==> src/rtl/snake_pkg.sv <==
// Shared scan-code constants, prefix-state encoding and arrow lookup for the
// PS/2 front end of the snake game.
package snake_pkg;

  localparam logic [7:0] SC_UP    = 8'h75;
  localparam logic [7:0] SC_DOWN  = 8'h72;
  localparam logic [7:0] SC_LEFT  = 8'h6B;
  localparam logic [7:0] SC_RIGHT = 8'h74;
  localparam logic [7:0] SC_EXT   = 8'hE0;
  localparam logic [7:0] SC_BRK   = 8'hF0;

  typedef enum logic [1:0] {PFX_IDLE, PFX_EXT, PFX_BRK, PFX_EXT_BRK} pfx_t;

  // bit 1 = UP/LEFT, bit 2 = DOWN/RIGHT; never both
  function automatic logic [2:1] arrow_move(input logic [7:0] code);
    case (code)
      SC_UP, SC_LEFT:    return 2'b01;
      SC_DOWN, SC_RIGHT: return 2'b10;
      default:           return 2'b00;
    endcase
  endfunction

endpackage

==> src/rtl/ps2_rx.sv <==
// PS/2 receiver: synchronizes the raw pins, captures 11-bit frames on falling
// ps2_clk edges, checks start/parity/stop and discards stalled partial frames.
module ps2_rx #(
  parameter int TIMEOUT_CYCLES = 50000
) (
  input  logic       clk,
  input  logic       rst_n,
  input  logic       ps2_clk_i,
  input  logic       ps2_data_i,
  output logic [7:0] byte_o,
  output logic       byte_vld_o,
  output logic       err_o,
  output logic       tmo_o
);

  localparam int TW = $clog2(TIMEOUT_CYCLES + 1);
  localparam logic [TW-1:0] TMO_LAST = TW'(TIMEOUT_CYCLES - 1);

  logic [1:0]    clk_sync_q, dat_sync_q;
  logic          clk_prev_q;
  logic [3:0]    cnt_q, cnt_d;
  logic [9:0]    shift_q, shift_d;
  logic [TW-1:0] tmo_q, tmo_d;
  logic [7:0]    byte_q, byte_d;
  logic          vld_q, vld_d, err_q, err_d, tout_q, tout_d;

  logic        fall, bit_in, frame_ok;
  logic [10:0] frame;

  assign fall     = clk_prev_q & ~clk_sync_q[1];
  assign bit_in   = dat_sync_q[1];
  // frame[0]=start, [8:1]=data, [9]=parity, [10]=stop
  assign frame    = {bit_in, shift_q};
  assign frame_ok = ~frame[0] & (^frame[9:1]) & frame[10];

  always_comb begin
    cnt_d   = cnt_q;
    shift_d = shift_q;
    tmo_d   = tmo_q;
    byte_d  = byte_q;
    vld_d   = 1'b0;
    err_d   = 1'b0;
    tout_d  = 1'b0;
    if (fall) begin
      shift_d = frame[10:1];
      tmo_d   = '0;
      if (cnt_q == 4'd10) begin
        cnt_d = 4'd0;
        if (frame_ok) begin
          byte_d = frame[8:1];
          vld_d  = 1'b1;
        end else begin
          err_d = 1'b1;
        end
      end else begin
        cnt_d = cnt_q + 4'd1;
      end
    end else if (cnt_q != 4'd0) begin
      if (tmo_q == TMO_LAST) begin
        cnt_d  = 4'd0;
        tmo_d  = '0;
        err_d  = 1'b1;
        tout_d = 1'b1;
      end else begin
        tmo_d = tmo_q + TW'(1);
      end
    end else begin
      tmo_d = '0;
    end
  end

  always_ff @(posedge clk or negedge rst_n) begin
    if (!rst_n) begin
      clk_sync_q <= 2'b11;
      dat_sync_q <= 2'b11;
      clk_prev_q <= 1'b1;
      cnt_q      <= '0;
      shift_q    <= '0;
      tmo_q      <= '0;
      byte_q     <= '0;
      vld_q      <= 1'b0;
      err_q      <= 1'b0;
      tout_q     <= 1'b0;
    end else begin
      clk_sync_q <= {clk_sync_q[0], ps2_clk_i};
      dat_sync_q <= {dat_sync_q[0], ps2_data_i};
      clk_prev_q <= clk_sync_q[1];
      cnt_q      <= cnt_d;
      shift_q    <= shift_d;
      tmo_q      <= tmo_d;
      byte_q     <= byte_d;
      vld_q      <= vld_d;
      err_q      <= err_d;
      tout_q     <= tout_d;
    end
  end

  assign byte_o     = byte_q;
  assign byte_vld_o = vld_q;
  assign err_o      = err_q;
  assign tmo_o      = tout_q;

endmodule

==> src/rtl/ps2_arrow_decoder.sv <==
// PS/2 arrow-key decoder: tracks E0/F0 prefixes on received bytes and emits a
// one-cycle turn request on move, aligned with the code_valid diagnostic pulse.
module ps2_arrow_decoder import snake_pkg::*; #(
  parameter int TIMEOUT_CYCLES = 50000,
  parameter bit REQUIRE_EXT    = 1'b0
) (
  input  logic       clk,
  input  logic       reset,
  input  logic       ps2_clk,
  input  logic       ps2_data,
  output logic [2:1] move,
  output logic [7:0] scan_code,
  output logic       code_valid,
  output logic       frame_err
);

  logic [7:0] rx_byte;
  logic       rx_vld, rx_err, rx_tmo;

  ps2_rx #(.TIMEOUT_CYCLES(TIMEOUT_CYCLES)) u_rx (
    .clk        (clk),
    .rst_n      (reset),
    .ps2_clk_i  (ps2_clk),
    .ps2_data_i (ps2_data),
    .byte_o     (rx_byte),
    .byte_vld_o (rx_vld),
    .err_o      (rx_err),
    .tmo_o      (rx_tmo)
  );

  pfx_t       state_q;
  logic [2:1] move_q;
  logic [7:0] scan_q;
  logic       cv_q, err_q;

  always_ff @(posedge clk or negedge reset) begin
    if (!reset) begin
      state_q <= PFX_IDLE;
      move_q  <= '0;
      scan_q  <= '0;
      cv_q    <= 1'b0;
      err_q   <= 1'b0;
    end else begin
      move_q <= '0;
      cv_q   <= rx_vld;
      err_q  <= rx_err;
      if (rx_tmo) begin
        state_q <= PFX_IDLE;
      end else if (rx_vld) begin
        scan_q <= rx_byte;
        case (state_q)
          PFX_IDLE: begin
            if (rx_byte == SC_EXT)      state_q <= PFX_EXT;
            else if (rx_byte == SC_BRK) state_q <= PFX_BRK;
            else begin
              if (!REQUIRE_EXT) move_q <= arrow_move(rx_byte);
              state_q <= PFX_IDLE;
            end
          end
          PFX_EXT: begin
            if (rx_byte == SC_EXT)      state_q <= PFX_EXT;
            else if (rx_byte == SC_BRK) state_q <= PFX_EXT_BRK;
            else begin
              move_q  <= arrow_move(rx_byte);
              state_q <= PFX_IDLE;
            end
          end
          // released key code is swallowed
          default: state_q <= PFX_IDLE;
        endcase
      end
    end
  end

  assign move       = move_q;
  assign scan_code  = scan_q;
  assign code_valid = cv_q;
  assign frame_err  = err_q;

endmodule

==> config.mk <==
export PLATFORM = asap7
export DESIGN_NAME = ps2_arrow_decoder
export DESIGN_NICKNAME = d
export VERILOG_FILES = /design/src/rtl/snake_pkg.sv /design/src/rtl/ps2_rx.sv /design/src/rtl/ps2_arrow_decoder.sv
export SDC_FILE = /design/constraint.sdc
export NUM_CORES = 1
export LEC_CHECK = 0
export BUFFER_PORTS_ARGS = -buffer_cell BUFx2_ASAP7_75t_R
export CAP_MARGIN = 20
export CELL_PAD_IN_SITES_DETAIL_PLACEMENT = 1
export CELL_PAD_IN_SITES_GLOBAL_PLACEMENT = 1
export CORE_MARGIN = 1.2
export CORE_UTILIZATION = 45
export CORNER = BC
export CTS_CLUSTER_SIZE = 30
export DETAILED_ROUTE_END_ITERATION = 12
export GPL_TIMING_DRIVEN = 0
export PLACE_DENSITY_LB_ADDON = 0.2
export SYNTH_ARGS = -nofsm -noshare
export SYNTH_HDL_FRONTEND = slang
export SYNTH_SLANG_ARGS = --single-unit
==> constraint.sdc <==
# times in ps, capacitances in fF
create_clock -name clk -period 610 [get_ports clk]
set_input_delay 30.5 -clock clk [delete_from_list [all_inputs] [get_ports clk]]
set_output_delay 30.5 -clock clk [all_outputs]
set_load 1 [all_outputs]
* After elaboration in Yosys (flattened, before gate mapping)
Index checks and enable logic that the tools add are counted.
** Storage, ports and cells
- Flip-flop bits (word level) :: 60
- Bits of input ports :: 4
- Output and inout port bits :: 12
- Logic and storage cells :: 73
** Cells by class
- Add/subtract/negate cells :: 2
- Equal/unequal tests :: 9
- Multiplexer cells :: 29
- Bitwise logic cells :: 6
- Reductions and logical operators :: 12
** Operator list (count)
- $mux 16 :: 3
- $eq 8x7->1 const B :: 4
- $mux 2 :: 11
- $add 16x1->16 const B :: 1
- $eq 16x16->1 const B :: 1
- $eq 8x8->1 const B :: 2
- $mux 4 :: 4
- $mux 1 :: 9
- $reduce_xor 9->1 :: 1
- $pmux 2 s2 :: 2
- $reduce_bool 2->1 :: 3
- $reduce_or 2->1 :: 3
- $add 4x1->4 const B :: 1
- $eq 4x4->1 const B :: 1
- $reduce_and 2->1 :: 2
- $reduce_bool 4->1 :: 1
- $and 1x1->1 :: 3
- $not 1->1 :: 3
- $reduce_and 3->1 :: 1
- $eq 2x1->1 const B :: 1
- $logic_not 2->1 :: 1

* Depth between registers and ports, before layout
Gate-level depths: netlist of run 1.
- Word-level depth :: 8
- Depth in mapped cells :: 7
- Depth with buffers taken out :: 6

* By module
From an unflattened synthesis of run 1, not the netlist that was laid out.
** Second synthesis, totals
- Cells, all modules :: 273
- Area, all modules :: 41.028 um2
** By module, submodules not included
- ps2_rx :: instances 1, cells each 207, area each 32.076 um2, seq. area each 17.438 um2
- ps2_arrow_decoder :: instances 1, cells each 66, area each 8.952 um2, seq. area each 4.928 um2

* Worst setup path after synthesis of run 1
OpenSTA, ideal clock, no wires.
- Kind :: register to register
- Start point :: reg u_rx.tmo_q[0]
- End point :: reg u_rx.tmo_q[15]
- Setup time :: 14.5 ps
- Data arrival time :: 208.2 ps
- Data required time :: 595.5 ps
- Path slack :: 387.2 ps
- Stages on the path, launching flop included :: 8
- Path buffers :: 1
- Period minus slack after synthesis :: 222.8 ps
- Cells stage by stage :: DFFASRHQNx1 > OR4x1 > BUFx6f > OR3x2 > OR3x1 > OR2x2 > XOR2x2 > AND2x4
** On the way
- Word-level cells in the longest chain between the ends :: 4
- Elaborated cells on any way between the ends :: 5
- Classes of those cells :: add/sub: 1; eq/ne: 1; mux: 3
** Ends and longest elaborated chain
- start: declaration :: RTL line ps2_rx.sv:23 : logic [TW-1:0] tmo_q, tmo_d;
- start signal: assignment :: RTL line ps2_rx.sv:90 : tmo_q <= tmo_d;
- $add 16x1->16 / $eq 16x16->1 (equally long branches) :: RTL line ps2_rx.sv:65, ps2_rx.sv:59
- $mux 16 * :: RTL line ps2_rx.sv:59 : if (tmo_q == TMO_LAST) begin
- $mux 16 * :: RTL line ps2_rx.sv:58 : end else if (cnt_q != 4'd0) begin
- $mux 16 * :: RTL line ps2_rx.sv:44 : if (fall) begin
- via u_rx.tmo_d[15] :: RTL line ps2_rx.sv:23
The timed path passes the listed nets; every way through them passes the cells marked *.
A chain may end at the register's enable or synchronous reset.

* Worst setup path after layout of run 1
Same ends and word-level chain as after synthesis.

==> results of run 1 <==
## worst reg2reg max path, stage delays in order (launching register included)
cell         delay [ps]
DFFASRHQNx1          59
OR4x1                33
BUFx6f               17
OR3x2                29
OR3x1                28
OR2x2                21
XOR2x2               25
AND2x4               13
## state kept, by name, summed over array words and instances, names as in the netlist
| register | count |
|---|---|
| code_valid | 1 |
| frame_err | 1 |
| move | 2 |
| scan_code | 8 |
| state_q | 1 |
| u_rx.byte_o | 8 |
| u_rx.byte_vld_o | 1 |
| u_rx.clk_prev_q | 1 |
| u_rx.clk_sync_q | 2 |
| u_rx.cnt_q | 4 |
| u_rx.dat_sync_q | 2 |
| u_rx.err_o | 1 |
| u_rx.shift_q | 10 |
| u_rx.tmo_o | 1 |
| u_rx.tmo_q | 16 |
## cell usage in the layout (no fill, tap or decap), drive strengths merged
cell / Yosys / layout
NAND2: 15 / 15
AND5: 1 / 1
TIEHI: 1 / 59
OA211: 3 / 3
OR3: 8 / 8
AOI21: 17 / 17
AND2: 5 / 5
XNOR2: 7 / 7
XOR2: 6 / 6
AO21: 14 / 14
BUF: 8 / 42
NOR2: 4 / 4
AND4: 6 / 6
AO22: 1 / 1
OA21: 18 / 18
OR4: 6 / 6
NOR3: 1 / 1
OR2: 5 / 5
DFFASRHQN: 59 / 59
AO32: 2 / 2
OR5: 1 / 1
AND3: 29 / 29
OAI21: 3 / 3
INV: 36 / 37
## cell families after synthesis
| family | share of synthesized area |
|---|---|
| DFF | 0.5532 |
| other | 0.001082 |
| buffers and inverters | 0.05626 |
| and+or+nand+nor | 0.1861 |
| xor gates and xnor gates | 0.05229 |
| AOI/OAI and AO/OA | 0.1511 |
## area by class of cell
cell class                 count  area (sq um)
multi-input combinational    152         15.75
tap                           68         1.983
inverter                      36         1.589
fill                         595         37.94
tie                           59         2.581
clock inverter                 1        0.1021
buffer                         8        0.6853
clock buffer                  15         1.881
timing repair buffer          19         1.385
sequential                    59         22.37
## power breakdown
part	switching (mW)	internal, mW
clock	0.0555	0.0758
combinational	0.0539	0.0509
sequential	0.0213	0.119
## per-stage QoR
stage / cells / area (sq um)
after global routing: 417 / 48.32
after floorplan: 314 / 42.97
after detailed placement: 397 / 46.04
after global placement: 397 / 46.04
after CTS: 417 / 48.32
final: 417 / 48.32
## path summary, 6_finish.rpt
check                                        startpoint  slack, ps                           end
worst min register to register     u_rx.err_o$_DFF_PN0_         32           frame_err$_DFF_PN0_
max in group asynchronous                         reset        513     u_rx.clk_prev_q$_DFF_PN1_
min in group asynchronous                         reset         23      scan_code[6]$_DFFE_PN0P_
worst max-delay path            u_rx.tmo_q[0]$_DFF_PN0_        373      u_rx.tmo_q[15]$_DFF_PN0_
worst max register to register  u_rx.tmo_q[0]$_DFF_PN0_        373      u_rx.tmo_q[15]$_DFF_PN0_
worst min-delay path                           ps2_data          6  u_rx.dat_sync_q[0]$_DFF_PN1_
## per-layer routing
layer	vias up	part of all wire	track usage
M7	-	0	0
M6	0	0	0
M5	0	0.027	0.02540
M4	16	0.049	0.01765
M3	75	0.52	0.1344
M2	1509	0.40	0.1379
M1	973	-	-
## timing repair
item | CTS | global route
hold buffers | 4 | 0
endpoints found under the hold margin | 2 | 0
setup buffers | 0 | 0
==> flow_summary.ini, run 1 <==
[floorplan]
die_h_um = 11.88
start_util = 0.4687
ioPinCount = 16
die_area_sq_um = 141.1
std_cell_rows = 34
die_w_um = 11.88
core_area_sq_um = 86.26

[place]
routabilityCongestion = 0.5509
dp_hpwl_um = 488.5
post-place-ws_ps = 378.2
numPortBuffers = 15

[setup_path]
path_buf_inv = 1
required_ps = 643
crit_path_start_kind = flip-flop
critical_path.top_delay_family = simple AND/OR/NAND/NOR gates
cpPeakStageDelay_ps = 59
cpMaxStageDelayCell = DFFASRHQNx1
worstSetupPathType = reg2reg
critical_path_depth = 7
crit_chain = OR4x1 > BUFx6f > OR3x2 > OR3x1 > OR2x2 > XOR2x2 > AND2x4
critPathCaptureType = flip-flop
arrival_ps = 270
cp_max_fo = 8
rr_worst_depth = 7

[sta]
drv_slew = 0
relSlewSlack = 0.4015
hold_ws_ps = 5.947
max_clock_freq_ghz = 4.213
rsz0062_at_grt = no
tightest_slew_ps = 191.5
setup_viol = 0
fin_setup_tns_ps = 0
hold_viol_final = 0
fin_crit_ps = 237.4
min_period_over_period = 0.3892
layout_setup_ws_ps = 372.6
clock-skew-final_ps = 3.649

[logic_synthesis]
synthArstFlopShare = 1.000
yosys-top-cells-area = DFFASRHQNx1, AND3x1, AOI21x1
synth_area_sq_um = 40.43
synth_top_cell_by_area = DFFASRHQNx1
seq_area_frac_synth = 0.5532
ys.flop_type = DFFASRHQNx1
synth_top_area_share = 0.5532
synth_seq_cells = 59
synth.most_common_cell = DFFASRHQNx1
synth.cells.most_frequent = DFFASRHQNx1, INVx1, AND3x1
synth_cell_types = 30
syn-instance-count = 256
synth_area_per_cell_sq_um = 0.1579
yosys_warnings = 1

[route]
dr.pass1.iters = 4
via_count = 2573
routedWlPerCell_um = 1.664
wl_um = 694
wl_m2_um = 280
route.detailed.drc = 0
m4_length_um = 34
wl_m3_um = 359
antenna_left = 0
via_per_inst = 6.170
drt_first_iter_violations = 71

[power]
p_leak_nw = 22.88
ir_drop_mv = 1.811
power_density_nw_per_um2 = 7797
total_power_uw = 376.7

[clock_network]
cts.sinks = 59
clockRootBuffer = BUFx2
clockBufferDepth = 2
htreeDepth = 3
cts_resized = 0
clk_latency_ps = 46
cts_buffers = 9
clk_pin_slew_ps = 23
cts_tree = done

[layout]
syn_to_final_growth_pct = 19.51
nNetsFinal = 348
drive_above_1_share = 0.2493
finalCoreUtilization = 0.5602
diodes = 0

[outcome]
status = finished clean

[global_route]
gr-usage-all-layers = 0.06459
grt_max_degree = 60
grt_overflow_total = 0
grt_pass1_vias = 2490
grt_first_pass_wirelength_mm = 1.157

[min_path]
worstHoldPathType = in2reg
hold-path-cell-count = 3

[run]
maxCapViolations = 0
(Power assumes the default switching activity.)
==> inputs of run 2 (changes only) <==
clock period = 190 ps   (was 610 ps; I/O delays follow)
==> flow_summary.ini, run 2 (same netlist as run 1, synthesis figures left out) <==
[outcome]
status = complete, but fails checks
violations = setup timing

[floorplan]
core_area_sq_um = 86.26
ioPinCount = 16
die_h_um = 11.88
die_w_um = 11.88
start_util = 0.4687
std_cell_rows = 34
die_area_sq_um = 141.1

[global_route]
grt_first_pass_wirelength_mm = 1.222
grt_pass1_vias = 2635
grt_max_degree = 60
gr-usage-all-layers = 0.06848
grt_overflow_total = 0

[route]
antenna_left = 0
wl_um = 740
via_count = 2682
m4_length_um = 38
routedWlPerCell_um = 1.663
wl_m3_um = 376
drt_first_iter_violations = 65
route.detailed.drc = 0
wl_m2_um = 311
via_per_inst = 6.027
dr.pass1.iters = 3

[place]
place_area_sq_um = 46.16
numPortBuffers = 15
dp_hpwl_um = 470.4
post-place-ws_ps = -43.49
routabilityCongestion = 0.5341

[clock_network]
clk_latency_ps = 45
clockRootBuffer = BUFx2
cts.sinks = 59
htreeDepth = 3
clk_pin_slew_ps = 22
clockBufferDepth = 2
cts_buffers = 9
cts_tree = done

[power]
p_leak_nw = 26.47
total_power_mw = 1.310
power_density_nw_per_um2 = 25620
ir_drop_mv = 7.272

[sta]
fin_setup_tns_ps = -294.4
max_clock_freq_ghz = 4.761
min_period_over_period = 1.105
drv_slew = 0
tightest_slew_ps = 202.9
hold_viol_final = 0
fin_crit_ps = 210.0
rsz0062_at_grt = yes
relSlewSlack = 0.3658
setup_viol = 26
layout_setup_ws_ps = -20.02
clock-skew-final_ps = 3.843

[setup_path]
rr_startpoint = u_rx.tmo_q[2]$_DFF_PN0_
required_ps = 223
cp_max_fo = 3
crit_path_start_kind = flip-flop
arrival_ps = 243
r2r_slack_ps = -20
r2r_end = u_rx.tmo_q[15]$_DFF_PN0_
rr_worst_depth = 6
critPathCaptureType = flip-flop
crit_start = u_rx.tmo_q[2]$_DFF_PN0_
worstSetupPathType = reg2reg

[layout]
largest_register_ffs = 16
top_register = u_rx.tmo_q
filler_cell_count = 639
nNetsFinal = 376
diodes = 0
syn_to_final_growth_pct = 26.47
finalCoreUtilization = 0.5928
top_regs = u_rx.tmo_q (16), u_rx.shift_q (10)
layout_common_cells = DFFASRHQNx1, TIEHIx1, BUFx2, INVx1, AND3x1
design_area_sq_um = 51.13
drive_above_1_share = 0.3103

[min_path]
worstHoldPathType = in2async

[run]
maxCapViolations = 0
run 2: cell count changes in the layout (fill, tap and decap cells not counted), sizes merged:
cell | previous run | this run
INV | 37 | 38
AND2 | 5 | 6
BUF | 42 | 68
run 2: final cells by class:
class                           instances  area [sq um]  area share
Tap cell                               68         1.983     0.03878
Buffer                                  7        0.6561     0.01283
Inverter                               36         1.589     0.03108
Clock buffer                           14         1.648     0.03222
Tie cell                               59         2.581     0.05047
Sequential cell                        59         22.37      0.4374
Clock inverter                          2        0.1604    0.003137
Timing Repair Buffer                   47         4.068     0.07956
Multi-Input combinational cell        153         16.08      0.3145
run 2: stage by stage:
stage	cells	hold slack, ps
after floorplan	314	-16.29
after global placement	397	10.62
after detailed placement	397	10.66
after CTS	439	6.774
after global routing	445	6.047
final	445	3.570
run 2: what timing repair did:
item                                    in CTS  in global routing
cloned                                       2                  0
hold buffers                                 8                  0
endpoints found under the hold margin        2                  0
pin swaps                                   20                 11
endpoints found under the setup margin      26                 28
gates resized for setup                     10                  0
setup buffers                               16                  7
run 2: routing by layer:
metal / share of wire / GRT usage
M2: 0.42 / 0.1535
M3: 0.51 / 0.1406
M4: 0.051 / 0.02025
M5: 0.019 / 0.02002
M6: 0 / 0
M7: 0 / 0
run 2: how the worst max path moves through the flow:
stage	to	depth (start not counted)	slack [ps]
finish	u_rx.tmo_q[15]$_DFF_PN0_	6	-20
floorplan	u_rx.tmo_q[15]$_DFF_PN0_	7	-31
detailed placement	u_rx.tmo_q[15]$_DFF_PN0_	7	-43
global placement	u_rx.tmo_q[15]$_DFF_PN0_	7	-40
CTS	u_rx.tmo_q[15]$_DFF_PN0_	7	-30
global route	u_rx.tmo_q[15]$_DFF_PN0_	6	-25
run 2: critical path, cell delays in order, from the launching register on:
cell         delay, ps
DFFASRHQNx1         48
OR4x1               36
OR3x2               28
OR3x1               25
OR2x2               21
XOR2x2              24
AND2x4              13
run 2: report_power, final:
group	leakage [nW]	switching (mW)	internal (mW)	total, mW
Clock	1.42	0.174	0.210	0.384
Combinational	18.7	0.229	0.265	0.494
Sequential	6.30	0.0488	0.383	0.432
Total	26.5	0.452	0.858	1.31
==> inputs of run 3 (changes only) <==
==> constraint.sdc (replaced) <==
# times in ps, capacitances in fF
create_clock -name clk -period 190 [get_ports clk]
set_input_delay 47.5 -clock clk [delete_from_list [all_inputs] [get_ports clk]]
set_output_delay 47.5 -clock clk [all_outputs]
set_load 1 [all_outputs]
==> flow_summary.ini, run 3 (same netlist as run 1, synthesis figures left out) <==
[sta]
fin_crit_ps = 210.1
min_period_over_period = 1.106
hold_ws_ps = 9.846
layout_setup_ws_ps = -20.06
rsz0062_at_grt = yes
tightest_slew_ps = 202.8
setup_viol = 26
drv_slew = 0
max_clock_freq_ghz = 4.761
hold_viol_final = 0
fin_setup_tns_ps = -293.3
clock-skew-final_ps = 3.848
relSlewSlack = 0.3663

[clock_network]
htreeDepth = 3
cts_tree = done
cts_buffers = 9
cts.sinks = 59
clockRootBuffer = BUFx2
clockBufferDepth = 2
clk_latency_ps = 45
clk_pin_slew_ps = 23

[route]
wl_um = 737
drt_first_iter_violations = 58
routedWlPerCell_um = 1.679
top_layer_used = M5
via_count = 2676
dr.pass1.iters = 3
route.detailed.drc = 0
m4_length_um = 41
via_per_inst = 6.096
wl_m2_um = 307
wl_m3_um = 374
antenna_left = 0

[power]
p_leak_nw = 26.21
power_density_nw_per_um2 = 25800
total_power_mw = 1.308
ir_drop_mv = 7.270

[min_path]
worstHoldPathType = in2reg

[global_route]
gr-usage-all-layers = 0.06797
grt_first_pass_wirelength_mm = 1.212
grt_max_degree = 60
grt_overflow_total = 0
grt_pass1_vias = 2603

[layout]
stdcell_count = 439
finalCoreUtilization = 0.5877
nNetsFinal = 370
syn_to_final_growth_pct = 25.39
drive_above_1_share = 0.2992
design_area_sq_um = 50.69
top_register = u_rx.tmo_q
top_regs = u_rx.tmo_q (16), u_rx.shift_q (10)
layout_common_cells = DFFASRHQNx1, TIEHIx1, INVx1, BUFx2, AND3x1
diodes = 0
largest_register_ffs = 16
filler_cell_count = 629

[place]
numPortBuffers = 15
routabilityCongestion = 0.5341
place_inst = 397
place_area_sq_um = 46.16
dp_hpwl_um = 470.4
post-place-ws_ps = -43.49

[setup_path]
worstSetupPathType = reg2reg
cpMaxStageDelayCell = DFFASRHQNx1
required_ps = 222
cp_max_fo = 3
arrival_ps = 243
cpPeakStageDelay_ps = 48
crit_path_start_kind = flip-flop
critPathCaptureType = flip-flop
crit_chain = OR4x1 > OR3x2 > OR3x1 > OR2x2 > XOR2x2 > AND2x4

[floorplan]
die_w_um = 11.88
ioPinCount = 16
start_util = 0.4687
std_cell_rows = 34
core_area_sq_um = 86.26
die_area_sq_um = 141.1
die_h_um = 11.88

[outcome]
violations = setup timing
status = complete, but fails checks

[run]
maxCapViolations = 0
## run 3: what timing repair did
action / in CTS / in global routing
cloned: 2 / 0
pin swaps: 20 / 11
hold buffers: 2 / 0
endpoints found under the hold margin: 2 / 0
endpoints found under the setup margin: 26 / 28
setup buffers: 16 / 7
resized for setup: 10 / 0
## run 3: cell type report
| cell class | count | area (sq um) | area share |
|---|---|---|---|
| sequential | 59 | 22.37 | 0.4412 |
| multi-input combinational | 153 | 16.08 | 0.3172 |
| timing repair buffer | 41 | 3.630 | 0.07161 |
| tie | 59 | 2.581 | 0.05091 |
| tap | 68 | 1.983 | 0.03911 |
| clock buffer | 14 | 1.648 | 0.03250 |
| inverter | 36 | 1.589 | 0.03135 |
| buffer | 7 | 0.6561 | 0.01294 |
| clock inverter | 2 | 0.1604 | 0.003164 |
## run 3: report_power, final
group	switching [mW]	internal (mW)	total, mW	leakage [nW]
clock	0.174	0.210	0.384	1.42
sequential	0.0489	0.383	0.432	6.30
combinational	0.229	0.263	0.492	18.5
total	0.452	0.856	1.31	26.2
## run 3: path summary, 6_finish.rpt
check | slack (ps) | end | startpoint | depth (start not counted)
worst max-delay path | -20 | u_rx.tmo_q[15]$_DFF_PN0_ | u_rx.tmo_q[2]$_DFF_PN0_ | 6
worst min-delay path | 10 | u_rx.clk_sync_q[0]$_DFF_PN1_ | ps2_clk | 2
worst max register to register | -20 | u_rx.tmo_q[15]$_DFF_PN0_ | u_rx.tmo_q[2]$_DFF_PN0_ | 6
worst min register to register | 31 | frame_err$_DFF_PN0_ | u_rx.err_o$_DFF_PN0_ | 1
max in group asynchronous | 87 | u_rx.clk_sync_q[1]$_DFF_PN1_ | reset | 1
min in group asynchronous | 41 | u_rx.shift_q[0]$_DFFE_PN0P_ | reset | 1
## run 3: worst max-delay path, delay by kind of cell (launching register included)
kind	cells	cell delay (ps)
xor gates and xnor gates	1	24
DFF	1	48
and+or+nand+nor	5	124
## run 3: per-layer routing
layer / track usage / vias to the layer above
M1: - / 1017
M2: 0.1527 / 1545
M3: 0.1386 / 94
M4: 0.02083 / 20
M5: 0.02002 / 0
M6: 0 / 0
M7: 0 / -
